This run uses the ASAP7 PDK with modified .lib files. The gates' delay, capacitance and power values were changed, so the results differ from those of the original ASAP7. The other PDK files (.lef, .gds, wire RC) are unchanged.

==> src/rtl/riscv_pkg.sv <==
// Shared register-file constants and index type for the RISC-V pipeline slice.
package riscv_pkg;

  localparam int REG_COUNT = 32;
  localparam int REG_IDX_W = 5;

  typedef logic [REG_IDX_W-1:0] reg_idx_t;

  localparam reg_idx_t ZERO_REG = 5'd0;

endpackage

==> src/rtl/regfile_2r1w.sv <==
// 32 x N integer register file: two combinational read ports with write-through
// bypass, one synchronous write port, synchronous active-low clear, x0 hardwired to zero.
module regfile_2r1w
  import riscv_pkg::*;
#(
  parameter int N = 64
) (
  input  logic         clk,
  input  logic         rst,
  input  logic         we,
  input  reg_idx_t     waddr,
  input  logic [N-1:0] wdata,
  input  reg_idx_t     raddr1,
  input  reg_idx_t     raddr2,
  output logic [N-1:0] rdata1,
  output logic [N-1:0] rdata2
);

  logic [N-1:0] regs [REG_COUNT];
  logic         commit;

  assign commit = rst && we && (waddr != ZERO_REG);

  always_ff @(posedge clk) begin
    if (!rst) begin
      for (int i = 0; i < REG_COUNT; i++) begin
        regs[i] <= '0;
      end
    end else if (commit) begin
      regs[waddr] <= wdata;
    end
  end

  // While reset is held, reads report the post-reset value rather than stale contents.
  always_comb begin
    rdata1 = '0;
    rdata2 = '0;
    if (rst) begin
      if (raddr1 != ZERO_REG) begin
        rdata1 = (commit && (waddr == raddr1)) ? wdata : regs[raddr1];
      end
      if (raddr2 != ZERO_REG) begin
        rdata2 = (commit && (waddr == raddr2)) ? wdata : regs[raddr2];
      end
    end
  end

endmodule

==> src/rtl/writeback_stage.sv <==
// Writeback stage: selects the writeback value, commits it into the register
// file, serves the decode read ports and counts retired register writes.
module writeback_stage
  import riscv_pkg::*;
#(
  parameter int N     = 64,
  parameter int CNT_W = 32
) (
  input  logic             clk,
  input  logic             rst,
  input  logic             memToReg,
  input  logic             regWrite,
  input  reg_idx_t         writeReg,
  input  logic [N-1:0]     addressMem,
  input  logic [N-1:0]     dataMem,
  input  reg_idx_t         readReg1,
  input  reg_idx_t         readReg2,
  output logic [N-1:0]     readData1,
  output logic [N-1:0]     readData2,
  output logic [N-1:0]     writeData,
  output logic [CNT_W-1:0] wbCount
);

  logic commit;

  assign writeData = memToReg ? dataMem : addressMem;
  assign commit    = rst && regWrite && (writeReg != ZERO_REG);

  // Free-running retired-write counter; wraps silently.
  always_ff @(posedge clk) begin
    if (!rst) begin
      wbCount <= '0;
    end else if (commit) begin
      wbCount <= wbCount + CNT_W'(1);
    end
  end

  regfile_2r1w #(
    .N(N)
  ) u_regfile (
    .clk   (clk),
    .rst   (rst),
    .we    (regWrite),
    .waddr (writeReg),
    .wdata (writeData),
    .raddr1(readReg1),
    .raddr2(readReg2),
    .rdata1(readData1),
    .rdata2(readData2)
  );

endmodule

==> config.mk <==
export PLATFORM = asap7
export DESIGN_NAME = writeback_stage
export DESIGN_NICKNAME = d
export VERILOG_FILES = /design/src/rtl/riscv_pkg.sv /design/src/rtl/regfile_2r1w.sv /design/src/rtl/writeback_stage.sv
export SDC_FILE = /design/constraint.sdc
export NUM_CORES = 2
export LEC_CHECK = 0
export ABC_CLOCK_PERIOD_IN_PS = 890
export BUFFER_PORTS_ARGS = -buffer_cell BUFx2_ASAP7_75t_R
export CELL_PAD_IN_SITES_DETAIL_PLACEMENT = 1
export CELL_PAD_IN_SITES_GLOBAL_PLACEMENT = 1
export CORE_MARGIN = 1.5
export CORE_UTILIZATION = 40
export CORNER = WC
export DETAILED_ROUTE_END_ITERATION = 8
export PLACE_DENSITY = 0.74
export SYNTH_ARGS = -nofsm -noshare
export SYNTH_HDL_FRONTEND = slang
export SYNTH_SLANG_ARGS = --single-unit
export WC_NLDM_LIB_FILES = /design/modified/asap7sc7p5t_AO_RVT_SS_nldm_211120.lib /design/modified/asap7sc7p5t_INVBUF_RVT_SS_nldm_220122.lib /design/modified/asap7sc7p5t_OA_RVT_SS_nldm_211120.lib /design/modified/asap7sc7p5t_SIMPLE_RVT_SS_nldm_211120.lib /design/modified/asap7sc7p5t_SEQ_RVT_SS_nldm_220123.lib
==> constraint.sdc <==
# times in ps, capacitances in fF
create_clock -name clk -period 890 [get_ports clk]
set_input_delay 133.5 -clock clk [delete_from_list [all_inputs] [get_ports clk]]
set_output_delay 133.5 -clock clk [all_outputs]
set_load 1 [all_outputs]
==> asap7_excerpts/config.mk <==
# Some lines of asap7/config.mk
# The design's config.mk overrides what is set with ?=.
export DONT_USE_CELLS          = *x1p*_ASAP7* *xp*_ASAP7*
export DONT_USE_CELLS          += SDF* ICG*
export PLACE_DENSITY ?= 0.60
export MIN_ROUTING_LAYER       ?= M2
export MIN_CLK_ROUTING_LAYER   ?= M4
export MAX_ROUTING_LAYER       ?= M7
==> asap7_excerpts/tech.lef <==
# Some lines of asap7/lef/asap7_tech_1x_201209.lef
LAYER M2
  TYPE ROUTING ;
  DIRECTION HORIZONTAL ;
  WIDTH 0.018 ;
  PITCH 0.045 0.036 ;
END M2
LAYER M3
  TYPE ROUTING ;
  DIRECTION VERTICAL ;
  PITCH 0.036 ;
  WIDTH 0.018 ;
END M3
LAYER M4
  TYPE ROUTING ;
  DIRECTION HORIZONTAL ;
  PITCH 0.048 ;
  WIDTH 0.024 ;
END M4
LAYER M5
  TYPE ROUTING ;
  DIRECTION VERTICAL ;
  PITCH 0.048 ;
  WIDTH 0.024 ;
END M5
LAYER M6
  TYPE ROUTING ;
  DIRECTION HORIZONTAL ;
  PITCH 0.064 ;
  WIDTH 0.032 ;
END M6
LAYER M7
  TYPE ROUTING ;
  DIRECTION VERTICAL ;
  PITCH 0.064 ;
  WIDTH 0.032 ;
  TYPE ROUTING ;
  DIRECTION VERTICAL ;
END M7
# Some lines of asap7/lef/asap7sc7p5t_28_R_1x_220121a.lef
SITE asap7sc7p5t
  CLASS CORE ;
  SIZE 0.054 BY 0.270 ;
END asap7sc7p5t
==> asap7_excerpts/setRC.tcl <==
# Some lines of asap7/setRC.tcl
# kohm/um and fF/um, for estimates until the routed wires are extracted.
set_layer_rc -layer M2 -resistance 4.62311E-02 -capacitance 1.84542E-01
set_layer_rc -layer M3 -resistance 3.63251E-02 -capacitance 1.53955E-01
set_layer_rc -layer M4 -resistance 2.03083E-02 -capacitance 1.89434E-01
set_layer_rc -layer M5 -resistance 1.93005E-02 -capacitance 1.71593E-01
set_layer_rc -layer M6 -resistance 1.18619E-02 -capacitance 1.76146E-01
set_layer_rc -layer M7 -resistance 1.25311E-02 -capacitance 1.47030E-01
set_wire_rc -signal -resistance 3.23151E-02 -capacitance 1.73323E-01
set_wire_rc -clock -resistance 5.13971E-02 -capacitance 1.44549E-01
==> asap7_excerpts/modified/cells.lib <==
/* modified .lib: these are not the original PDK's values */
/* An excerpt, not the whole library; the values are the modified ones that the flow read. Cells:
   for some kinds of gate, the type with the most total area after synthesis. Some cells of the
   worst setup path after layout are included. Delay tables are given for some arcs of that path,
   cut to the rows and columns near its slews and loads. Of an arc's conditions, only those that set
   its delay on the path are kept. The other tables are samples, cut to their first index points.
   All files have the units and conditions of the first. Other cells, attributes and tables are
   omitted. */
/* /design/modified/asap7sc7p5t_AO_RVT_SS_nldm_211120.lib (modified) */
library (asap7sc7p5t_AO_RVT_SS_nldm_211120) {
  delay_model : table_lookup;
  capacitive_load_unit (1,ff);
  leakage_power_unit : "1pW";
  time_unit : "1ps";
  voltage_unit : "1V";
  input_threshold_pct_fall : 50;
  input_threshold_pct_rise : 50;
  nom_voltage : 0.63;
  output_threshold_pct_fall : 50;
  output_threshold_pct_rise : 50;
  slew_lower_threshold_pct_fall : 10;
  slew_lower_threshold_pct_rise : 10;
  slew_upper_threshold_pct_fall : 90;
  slew_upper_threshold_pct_rise : 90;
  lu_table_template (delay_template_7x7_x1) {
    variable_1 : input_net_transition;
    variable_2 : total_output_net_capacitance;
  }
  cell (AO21x1_ASAP7_75t_R) {
    area : 0.08748;
    leakage_power () {
      value : 973.298;
    }
    pin (Y) {
      direction : output;
      function : "(A1 * A2) + (B)";
      max_capacitance : 46.08;
    }
    pin (A1) {
      direction : input;
      capacitance : 0.550521;
    }
    pin (A2) {
      direction : input;
      capacitance : 0.56523;
    }
    pin (B) {
      direction : input;
      capacitance : 0.566181;
    }
  }
  cell (AO32x1_ASAP7_75t_R) {
    area : 0.11664;
    pin (Y) {
      direction : output;
      function : "(A1 * A2 * A3) + (B1 * B2)";
      max_capacitance : 46.08;
      timing () {
        related_pin : "A2";
        timing_sense : positive_unate;
        timing_type : combinational;
        when : "(A1 * A3 * B1 * !B2)";
        cell_fall (delay_template_7x7_x1) {
          index_1 ("20, 40, 80");
          index_2 ("5.76, 11.52, 23.04");
          values ( \
            "53.1034, 73.3068, 113.033", \
            "56.5729, 76.7716, 116.503", \
            "63.1375, 83.3547, 122.921" \
          );
        }
      }
    }
    pin (A1) {
      direction : input;
      capacitance : 0.499666;
    }
    pin (A2) {
      direction : input;
      capacitance : 0.409654;
    }
    pin (A3) {
      direction : input;
      capacitance : 0.461335;
    }
    pin (B1) {
      direction : input;
      capacitance : 0.444469;
    }
    pin (B2) {
      direction : input;
      capacitance : 0.399211;
    }
  }
}
/* /design/modified/asap7sc7p5t_INVBUF_RVT_SS_nldm_220122.lib (modified) */
library (asap7sc7p5t_INVBUF_RVT_SS_nldm_211120) {
  lu_table_template (delay_template_7x7_x1) {
    variable_1 : input_net_transition;
    variable_2 : total_output_net_capacitance;
  }
  cell (BUFx10_ASAP7_75t_R) {
    area : 0.20412;
    pin (Y) {
      direction : output;
      function : "A";
      max_capacitance : 368.64;
      timing () {
        related_pin : "A";
        timing_sense : positive_unate;
        timing_type : combinational;
        cell_fall (delay_template_7x7_x1) {
          index_1 ("40, 80, 160");
          index_2 ("23.04, 46.08, 92.16");
          values ( \
            "68.4146, 83.3965, 111.342", \
            "84.0124, 99.1235, 127.124", \
            "106.159, 121.939, 149.95" \
          );
        }
      }
    }
    pin (A) {
      direction : input;
      capacitance : 1.49433;
    }
  }
  cell (BUFx2_ASAP7_75t_R) {
    area : 0.0729;
    leakage_power () {
      value : 1018.39;
    }
    pin (Y) {
      direction : output;
      function : "A";
      max_capacitance : 92.16;
      timing () {
        related_pin : "A";
        timing_sense : positive_unate;
        timing_type : combinational;
        cell_fall (delay_template_7x7_x1) {
          index_1 ("20, 40, 80");
          index_2 ("1.44, 2.88, 5.76");
          values ( \
            "39.5501, 45.1284, 54.6086", \
            "47.987, 53.5746, 63.0172", \
            "61.3033, 67.2612, 77.0671" \
          );
        }
      }
    }
    pin (A) {
      direction : input;
      capacitance : 0.673645;
    }
  }
  cell (INVx1_ASAP7_75t_R) {
    area : 0.04374;
    leakage_power () {
      value : 367.722;
    }
    pin (Y) {
      direction : output;
      function : "!A";
      max_capacitance : 46.08;
    }
    pin (A) {
      direction : input;
      capacitance : 0.607704;
    }
  }
  cell (INVx6_ASAP7_75t_R) {
    area : 0.11664;
    pin (Y) {
      direction : output;
      function : "!A";
      max_capacitance : 368.64;
      timing () {
        related_pin : "A";
        timing_sense : negative_unate;
        timing_type : combinational;
        cell_fall (delay_template_7x7_x1) {
          index_1 ("80, 160");
          index_2 ("5.76, 11.52, 23.04");
          values ( \
            "32.219, 44.1849, 61.4197", \
            "43.4624, 60.3846, 84.7284" \
          );
        }
      }
    }
    pin (A) {
      direction : input;
      capacitance : 3.39351;
    }
  }
}
/* /design/modified/asap7sc7p5t_OA_RVT_SS_nldm_211120.lib (modified) */
library (asap7sc7p5t_OA_RVT_SS_nldm_211120) {
  lu_table_template (delay_template_7x7_x1) {
    variable_1 : input_net_transition;
    variable_2 : total_output_net_capacitance;
  }
  power_lut_template (power_template_7x7_x1) {
    variable_1 : input_transition_time;
    variable_2 : total_output_net_capacitance;
  }
  cell (OA211x2_ASAP7_75t_R) {
    area : 0.11664;
    leakage_power () {
      value : 852.994;
    }
    pin (Y) {
      direction : output;
      function : "(A1 * B * C) + (A2 * B * C)";
      max_capacitance : 92.16;
      timing () {
        related_pin : "B";
        timing_sense : positive_unate;
        timing_type : combinational;
        when : "(A1 * A2 * C)";
        cell_fall (delay_template_7x7_x1) {
          index_1 ("160, 320");
          index_2 ("1.44, 2.88, 5.76");
          values ( \
            "103.434, 109.962, 119.896", \
            "138.545, 145.893, 157.051" \
          );
        }
      }
      internal_power () {
        related_pin : "C";
        when : "(!A1 * A2 * B)";
        rise_power (power_template_7x7_x1) {
          index_1 ("5, 10, 20");
          index_2 ("1.44, 2.88, 5.76");
          values ( \
            "0.197559, 0.202737, 0.210098", \
            "0.196631, 0.201823, 0.209252", \
            "0.194995, 0.2006, 0.207925" \
          );
        }
      }
    }
    pin (A1) {
      direction : input;
      capacitance : 0.601849;
    }
    pin (A2) {
      direction : input;
      capacitance : 0.640266;
    }
    pin (B) {
      direction : input;
      capacitance : 0.485373;
    }
    pin (C) {
      direction : input;
      capacitance : 0.498957;
    }
  }
  cell (OA21x2_ASAP7_75t_R) {
    area : 0.10206;
    pin (Y) {
      direction : output;
      function : "(A1 * B) + (A2 * B)";
      max_capacitance : 92.16;
      timing () {
        related_pin : "A2";
        timing_sense : positive_unate;
        timing_type : combinational;
        cell_fall (delay_template_7x7_x1) {
          index_1 ("20, 40, 80");
          index_2 ("1.44, 2.88, 5.76");
          values ( \
            "39.4423, 44.6355, 53.1446", \
            "45.5202, 50.6874, 58.9615", \
            "55.6929, 61.0542, 69.8099" \
          );
        }
      }
    }
    pin (A1) {
      direction : input;
      capacitance : 0.682297;
    }
    pin (A2) {
      direction : input;
      capacitance : 0.722089;
    }
    pin (B) {
      direction : input;
      capacitance : 0.707039;
    }
  }
}
/* /design/modified/asap7sc7p5t_SIMPLE_RVT_SS_nldm_211120.lib (modified) */
library (asap7sc7p5t_SIMPLE_RVT_SS_nldm_211120) {
  lu_table_template (delay_template_7x7_x1) {
    variable_1 : input_net_transition;
    variable_2 : total_output_net_capacitance;
  }
  power_lut_template (power_template_7x7_x1) {
    variable_1 : input_transition_time;
    variable_2 : total_output_net_capacitance;
  }
  cell (AND3x1_ASAP7_75t_R) {
    area : 0.08748;
    leakage_power () {
      value : 844.368;
    }
    pin (Y) {
      direction : output;
      function : "(A * B * C)";
      max_capacitance : 46.08;
      timing () {
        related_pin : "A";
        timing_sense : positive_unate;
        timing_type : combinational;
        cell_rise (delay_template_7x7_x1) {
          index_1 ("5, 10, 20");
          index_2 ("0.72, 1.44");
          values ( \
            "22.3305, 26.3927", \
            "23.1734, 27.2117", \
            "25.1055, 29.1557" \
          );
        }
      }
      internal_power () {
        related_pin : "C";
        rise_power (power_template_7x7_x1) {
          index_1 ("5, 10, 20");
          index_2 ("0.72, 1.44");
          values ( \
            "0.103387, 0.107229", \
            "0.10092, 0.104676", \
            "0.0974826, 0.101001" \
          );
        }
      }
    }
    pin (A) {
      direction : input;
      capacitance : 0.680348;
    }
    pin (B) {
      direction : input;
      capacitance : 0.633805;
    }
    pin (C) {
      direction : input;
      capacitance : 0.632825;
    }
  }
  cell (NAND2x1_ASAP7_75t_R) {
    area : 0.08748;
    leakage_power () {
      value : 611.94;
    }
    pin (Y) {
      direction : output;
      function : "(!A) + (!B)";
      max_capacitance : 46.08;
      timing () {
        related_pin : "A";
        timing_sense : negative_unate;
        timing_type : combinational;
        cell_rise (delay_template_7x7_x1) {
          index_1 ("5, 10, 20");
          index_2 ("0.72, 1.44");
          values ( \
            "17.6626, 23.2631", \
            "19.6026, 25.2513", \
            "23.777, 29.3913" \
          );
        }
      }
    }
    pin (A) {
      direction : input;
      capacitance : 0.998891;
    }
    pin (B) {
      direction : input;
      capacitance : 0.9984;
    }
  }
  cell (NOR2x1_ASAP7_75t_R) {
    area : 0.08748;
    leakage_power () {
      value : 1054.97;
    }
    pin (Y) {
      direction : output;
      function : "(!A * !B)";
      max_capacitance : 46.08;
      timing () {
        related_pin : "A";
        timing_sense : negative_unate;
        timing_type : combinational;
        cell_rise (delay_template_7x7_x1) {
          index_1 ("5, 10, 20");
          index_2 ("0.72, 1.44");
          values ( \
            "11.7135, 15.6196", \
            "13.0845, 17.0196", \
            "15.4578, 19.4223" \
          );
        }
      }
    }
    pin (A) {
      direction : input;
      capacitance : 1.04363;
    }
    pin (B) {
      direction : input;
      capacitance : 1.06078;
    }
  }
  cell (OR4x1_ASAP7_75t_R) {
    area : 0.10206;
    leakage_power () {
      value : 392.521;
    }
    pin (Y) {
      direction : output;
      function : "(A) + (B) + (C) + (D)";
      max_capacitance : 46.08;
      timing () {
        related_pin : "A";
        timing_sense : positive_unate;
        timing_type : combinational;
        cell_rise (delay_template_7x7_x1) {
          index_1 ("5, 10");
          index_2 ("0.72, 1.44");
          values ( \
            "21.8465, 27.3767", \
            "23.9702, 29.5015" \
          );
        }
      }
    }
    pin (A) {
      direction : input;
      capacitance : 0.698025;
    }
    pin (B) {
      direction : input;
      capacitance : 0.642449;
    }
    pin (C) {
      direction : input;
      capacitance : 0.637375;
    }
    pin (D) {
      direction : input;
      capacitance : 0.661432;
    }
  }
  cell (XNOR2x2_ASAP7_75t_R) {
    area : 0.16038;
    leakage_power () {
      value : 1508.78;
    }
    pin (Y) {
      direction : output;
      function : "(A * B) + (!A * !B)";
      max_capacitance : 92.16;
      timing () {
        related_pin : "A";
        timing_sense : positive_unate;
        timing_type : combinational;
        when : "B";
        cell_rise (delay_template_7x7_x1) {
          index_1 ("5, 10");
          index_2 ("1.44, 2.88");
          values ( \
            "26.103, 30.9203", \
            "27.1863, 32.0053" \
          );
        }
      }
    }
    pin (A) {
      direction : input;
      capacitance : 1.08263;
    }
    pin (B) {
      direction : input;
      capacitance : 1.03055;
    }
  }
}
/* /design/modified/asap7sc7p5t_SEQ_RVT_SS_nldm_220123.lib (modified) */
library (asap7sc7p5t_SEQ_RVT_SS_nldm_220123) {
  lu_table_template (delay_template_7x7) {
    variable_1 : input_net_transition;
    variable_2 : total_output_net_capacitance;
  }
  power_lut_template (passive_power_template_7x1) {
    variable_1 : input_transition_time;
  }
  cell (DFFHQNx1_ASAP7_75t_R) {
    area : 0.2916;
    leakage_power () {
      value : 2077.84;
    }
    pin (QN) {
      direction : output;
      function : "IQN";
      max_capacitance : 46.08;
      timing () {
        related_pin : "CLK";
        timing_sense : non_unate;
        timing_type : rising_edge;
        cell_rise (delay_template_7x7) {
          index_1 ("5, 10");
          index_2 ("0.72, 1.44");
          values ( \
            "72.3382, 80.3614", \
            "74.2355, 82.2533" \
          );
        }
      }
    }
    pin (CLK) {
      direction : input;
      capacitance : 0.41984;
      internal_power () {
        when : "(!D * !QN)";
        fall_power (passive_power_template_7x1) {
          index_1 ("5, 10, 20");
          values ( \
            "0.537049, 0.534547, 0.529671" \
          );
        }
      }
    }
    pin (D) {
      direction : input;
      capacitance : 0.493242;
    }
    ff (IQN,IQNN) {
      clocked_on : "CLK";
      next_state : "!D";
    }
  }
}
Results with the modified .lib:
# Yosys cells after proc, flatten, opt, wreduce, memory -nomap -nowiden

Memories as Yosys holds them, arrays and structs flattened.
Index checks and enable logic that the tools add are counted.

Register bits: 32
Bits in writable memories: 2048
Output and inout bits: 224
Logic and storage cells: 27
Memories kept: 1

Memory list:

| name           | depth | width | rd ports | clocked after memory_dff | write ports | line               | text |
|---|---|---|---|---|---|---|---|
| u_regfile.regs | 32    | 64    | 2        | 0                        | 32          | regfile_2r1w.sv:19 | `logic [N-1:0] regs [REG_COUNT];` |

Add/subtract/negate cells: 1
Equality and inequality tests: 2
Multiplexer cells: 14
Reduce and logical (&&, ||, !) cells: 8

Operators by type and width:

| cell                  | count |
|---|---|
| $mux 64               | 8 |
| $reduce_or 64->1      | 1 |
| $add 32x1->32 const B | 1 |
| $reduce_bool 5->1     | 3 |
| $eq 5x5->1            | 2 |
| $mux 1                | 5 |
| $mux 5                | 1 |
| $logic_and 1x1->1     | 4 |

# Longest topological paths before layout

Word-level depth: 7
Depth in mapped cells: 10
Gate-level depth less buffers: 6

# Modules after synthesis

From an unflattened synthesis, not the netlist that was laid out.

Cells, all modules: 15316
Area, all modules: 1733.460 µm²

By module, submodules not included:

| module          | instances | cells an instance | area an instance (µm²) | seq. area each (µm²) |
|---|---|---|---|---|
| regfile_2r1w    | 1         | 14974             | 1696.441               | 578.534 |
| writeback_stage | 1         | 342               | 37.019                 | 9.331 |

# Least setup slack after synthesis

No wires, ideal clock.

Path type: in2out
Start: in readReg2[0]
End: out readData2[31]
Arrival time: 584.7 ps
Required time: 756.5 ps
Slack: 171.8 ps
Stages on the path: 9
Path buffers: 4
Cells stage by stage: BUFx3 -> BUFx3 -> BUFx2 -> BUFx2 -> NAND2x1 -> OA211x2 -> OR4x1 -> AND3x1 -> AO221x1

Longest elaborated chain between the ends: 5

Ends and longest elaborated chain:

| item                                                  | line                  | text |
|---|---|---|
| start: declaration                                    | writeback_stage.sv:17 | `input reg_idx_t readReg2,` |
| branches (longest 3 deep; another with $mem_v2 32x64) | --                    |  |
| $mux 64 *                                             | regfile_2r1w.sv:42    | `if (raddr2 != ZERO_REG) begin` |
| $mux 64 *                                             | regfile_2r1w.sv:38    | `if (rst) begin` |
| end: declaration                                      | writeback_stage.sv:19 | `output logic [N-1:0] readData2,` |

Every way passes the cells marked *.

# Worst setup path after layout

Start: in readReg1[1]
End: out readData1[26]

Longest elaborated chain between the ends: 5

Ends and longest elaborated chain:

| item                                                  | line                  | text |
|---|---|---|
| start: declaration                                    | writeback_stage.sv:16 | `input reg_idx_t readReg1,` |
| branches (longest 3 deep; another with $mem_v2 32x64) | --                    |  |
| $mux 64 *                                             | regfile_2r1w.sv:39    | `if (raddr1 != ZERO_REG) begin` |
| $mux 64 *                                             | regfile_2r1w.sv:38    |  |
| end: declaration                                      | writeback_stage.sv:18 | `output logic [N-1:0] readData1,` |

Marked as above.

# Cells and area after synthesis, for the excerpt's cell types

Instances and area:

| cell type                     | count | total area (µm²) |
|---|---|---|
| DFFHQNx1                      | 2016  | 587.866 |
| OA211x2                       | 1708  | 199.221 |
| AND3x1                        | 2119  | 185.370 |
| AO21x1                        | 1912  | 167.262 |
| NAND2x1                       | 1731  | 151.428 |
| BUFx2                         | 1515  | 110.444 |
| INVx1                         | 2030  | 88.792 |
| OA21x2                        | 340   | 34.700 |
| NOR2x1                        | 246   | 21.520 |
| OR4x1                         | 196   | 20.004 |
| AO32x1                        | 72    | 8.398 |
| XNOR2x2                       | 31    | 4.972 |
| types not in the excerpt (22) | 1388  | 166.052 |
| total                         | 15304 | 1746.028 |

# Worst setup path after layout, arc by arc

Loads are pin plus wire capacitance. Wire resistance can move a delay away from a plain table lookup.

Path type: in2out
Input arrival: 133.5 ps

Arc by arc:

| cell type | timing arc | edges        | wire delay to the input (ps) | input slew (ps) | fanout | load (fF) | cell delay (ps) |
|---|---|---|---|---|---|---|---|
| BUFx8     | A to Y     | rise to rise | 0.1                          | 0.2             | 13     | 28.54     | 45.9 |
| INVx6     | A to Y     | rise to fall | 30.9                         | 123.7           | 5      | 6.24      | 39.5 |
| BUFx10    | A to Y     | fall to fall | 0.2                          | 45.3            | 70     | 77.35     | 66.2 |
| OA211x2   | B to Y     | fall to fall | 81.5                         | 271.0           | 1      | 1.01      | 125.6 |
| OA21x2    | A2 to Y    | fall to fall | 0.1                          | 30.7            | 1      | 0.82      | 40.4 |
| OA33x2    | A2 to Y    | fall to fall | 0.1                          | 16.1            | 1      | 2.75      | 68.7 |
| AO32x1    | A2 to Y    | fall to fall | 1.0                          | 36.2            | 1      | 8.35      | 62.3 |
| BUFx2     | A to Y     | fall to fall | 6.6                          | 75.7            | 1      | 1.30      | 59.2 |

Arrival time: 762.0 ps
Required time: 756.5 ps
Slack: -5.5 ps

Results with the modified .lib:
==> flow_summary.yaml <==
floorplan:
  pin_count: 371
  die_y_um: 69.1
  start_util: 0.401
  dieArea_mm2: 0.00477
  die_x_um: 69.1
  core_mm2: 0.00435
  fp-row-count: 244
power_and_ir_drop:
  p_clk_frac: 0.364
  sw_frac_of_total: 0.240
  ir_drop_mv: 2.84
  power.density_mw_per_mm2: 3010
  power_uw: 5410
  p_leak_uw: 13.6
  share_seq_of_total_power: 0.470
  intPower_uw: 4100
  comb_power_share: 0.166
  p_sw_uw: 1300
route:
  first_iter_violations: 5274
  antenna_left: 0
  routed_wl_mm: 73.1
  vias: 159000
  drcViolationCount: 0
  first_pass_iters: 6
  routedWlPerCell_um: 4.66
  routed_via_density: 10.1
flow_run:
  cap_violations: 0
sta:
  fmax_mhz: 1120
  slew_headroom: -0.231
  rsz0062_at_grt: "no"
  skew_ps: 16.0
  worst_pin_slew_ps: 394
  maxSlewViolCount: 96
  hold_viol: 0
  setup_slack_ps: -5.52
  setup_viol: 2
  fin_crit_sh: 1.01
  min_period_ps: 896
global_route:
  grt_pass1_wl_mm: 96.4
  grt_overflow: 0
  track_usage: 0.173
  grt_max_degree: 106
  grt_pass1_vias: 130000
synthesis:
  syn_area_per_cell_um2: 0.114
  ys_warn_count: 1
  synth.distinct_cells: 34
  async_flop_share: 0
  synthFlopType: "DFFHQNx1"
  ys_ff_latch: 2016
  syn_nets: 15500
  syn_inst: 15300
  syn-cell-area_mm2: 0.00175
  yosysSeqAreaShare: 0.337
worst_setup_path:
  required_ps: 757
  critPathLaunchType: "input port"
  crit_slowest_cell: "OA211x2"
  crit_fanout: 70
  ff2ff_setup_slack_ps: 257
  path_cells: "BUFx8, INVx6, BUFx10, OA211x2, OA21x2, OA33x2, AO32x1, BUFx2"
  arrival_ps: 762
  critical-path-max-stage-delay_ps: 126
  end_kind: "output pin"
  crit_start: "readReg1[1]"
  crit_end: "readData1[26]"
  criticalPathCategory: "input port to output pin"
  reg2reg_to: "wbCount[29]"
  r2r_start: "wbCount[2]"
  ff2ff_path_depth: 6
place:
  routabilityCongestion: 0.610
  io_buffers: 370
  hpwl_mm: 43.6
  placed_cell_area_mm2: 0.00174
clocking:
  cts-buffers-inserted: 99
  clock-sinks: 2016
  clkTransAtPathRegs_ps: 31
  cts_buffer_depth: 4
  cts_setup_buffers: 0
  root_buffer: "BUFx16f"
  cts_tree: "built"
  h-tree-depth: 3
  worstSkewPairLatency_ps: 238
final_layout:
  nets: 15000
  fin_area_mm2: 0.00180
  area_growth_pct: 2.95
  drive_gt1_frac: 0.295
  final_common_cell: "AND3x1"
  final_cell_mix: "AND3x1, INVx1, DFFHQNx1"
  n_antenna_cell: 0
run_status:
  violations: "slew limit, setup timing"
  status: "complete, but fails checks"
min_path:
  worstHoldPathType: "input port to register"
power groups by stage:
stage | clock network [uW] | registers, uW | logic (uW)
detailed placement | 0 | 2640 | 864
CTS | 1950 | 2550 | 879
global route | 2010 | 2540 | 913
finish | 1970 | 2550 | 899
floorplan | 0 | 2640 | 676
global placement | 0 | 2640 | 862
state kept, by name (all words and copies together), names as in the netlist:
name	flops
u_regfile.regs	1984
wbCount	32
cells in the mapped netlist, types with 31 or more instances:
master	count	area share
AND3x1	2119	0.11
INVx1	2030	0.051
DFFHQNx1	2016	0.34
AO21x1	1912	0.096
NAND2x1	1731	0.087
OA211x2	1708	0.11
BUFx2	1515	0.063
AO21x2	720	0.042
OA21x2	340	0.020
NOR2x1	246	0.012
OR4x1	196	0.011
OA33x2	150	0.013
AO221x1	128	0.011
AND2x2	127	0.0064
BUFx12f	84	0.013
OR3x1	73	0.0037
AO32x1	72	0.0048
XNOR2x2	31	0.0028
through the flow:
stage                util  worst slack, ps  hold slack, ps  cells  setup TNS, ps
floorplan               -              172            99.1  15300              0
CTS                 0.413             5.24           0.595  15700              0
detailed placement  0.399             16.5             104  15400              0
global route        0.413             2.26            15.5  15700              0
finish              0.413            -5.52            32.5  15700          -9.27
global placement    0.399             18.9             102  15400              0
what timing repair did:
action	4_1_cts	5_1_grt
endpoints found under the hold margin	279	0
gates resized for setup	0	8
hold buffers	108	0
endpoints found under the setup margin	0	7
how the worst min path moves through the flow:
stage                                        end  slack (ps)  cells past startpoint      startpoint
after global placement               wbCount[30]         102                      2     wbCount[30]
after detailed placement             wbCount[30]         104                      2     wbCount[30]
after CTS                 u_regfile.regs[30][29]         0.6                      3  addressMem[29]
after global routing      u_regfile.regs[25][30]          16                      4     dataMem[30]
final                      u_regfile.regs[30][1]          33                      3   addressMem[1]
after floorplan                      wbCount[30]          99                      2     wbCount[30]
layout make-up:
class | count | area [um^2]
inverter | 2032 | 89.3
sequential | 2016 | 588
fill | 27800 | 2550
timing repair buffer | 1110 | 114
clock inverter | 48 | 4.75
multi-input combinational | 9622 | 933
clock buffer | 131 | 47.2
tap | 734 | 21.4
layer usage:
metal	GRT usage	vias to the layer above	routed length, um
M1	-	51700	-
M2	0.380	89200	22600
M3	0.350	15700	34300
M4	0.0660	1872	12700
M5	0.0471	89	3300
M6	0.00121	18	104
M7	0.00167	-	83
critical path, delay by kind of cell:
kind / cells / cell delay [ps]
AO/OA/AOI/OAI: 4 / 297
buffers and inverters: 4 / 211
cell families (layout without fill, tap and decap cells):
kind of cell              count (synthesis)  count (layout)  synth area share
xor gates and xnor gates                 31              31           0.00285
and+or+nand+nor                        4535            4535             0.230
AOI/OAI and AO/OA                      5056            5056             0.302
buffers and inverters                  3666            3321             0.129
DFF                                    2016            2016             0.337
No activity file was read; power rests on OpenSTA's default activity.
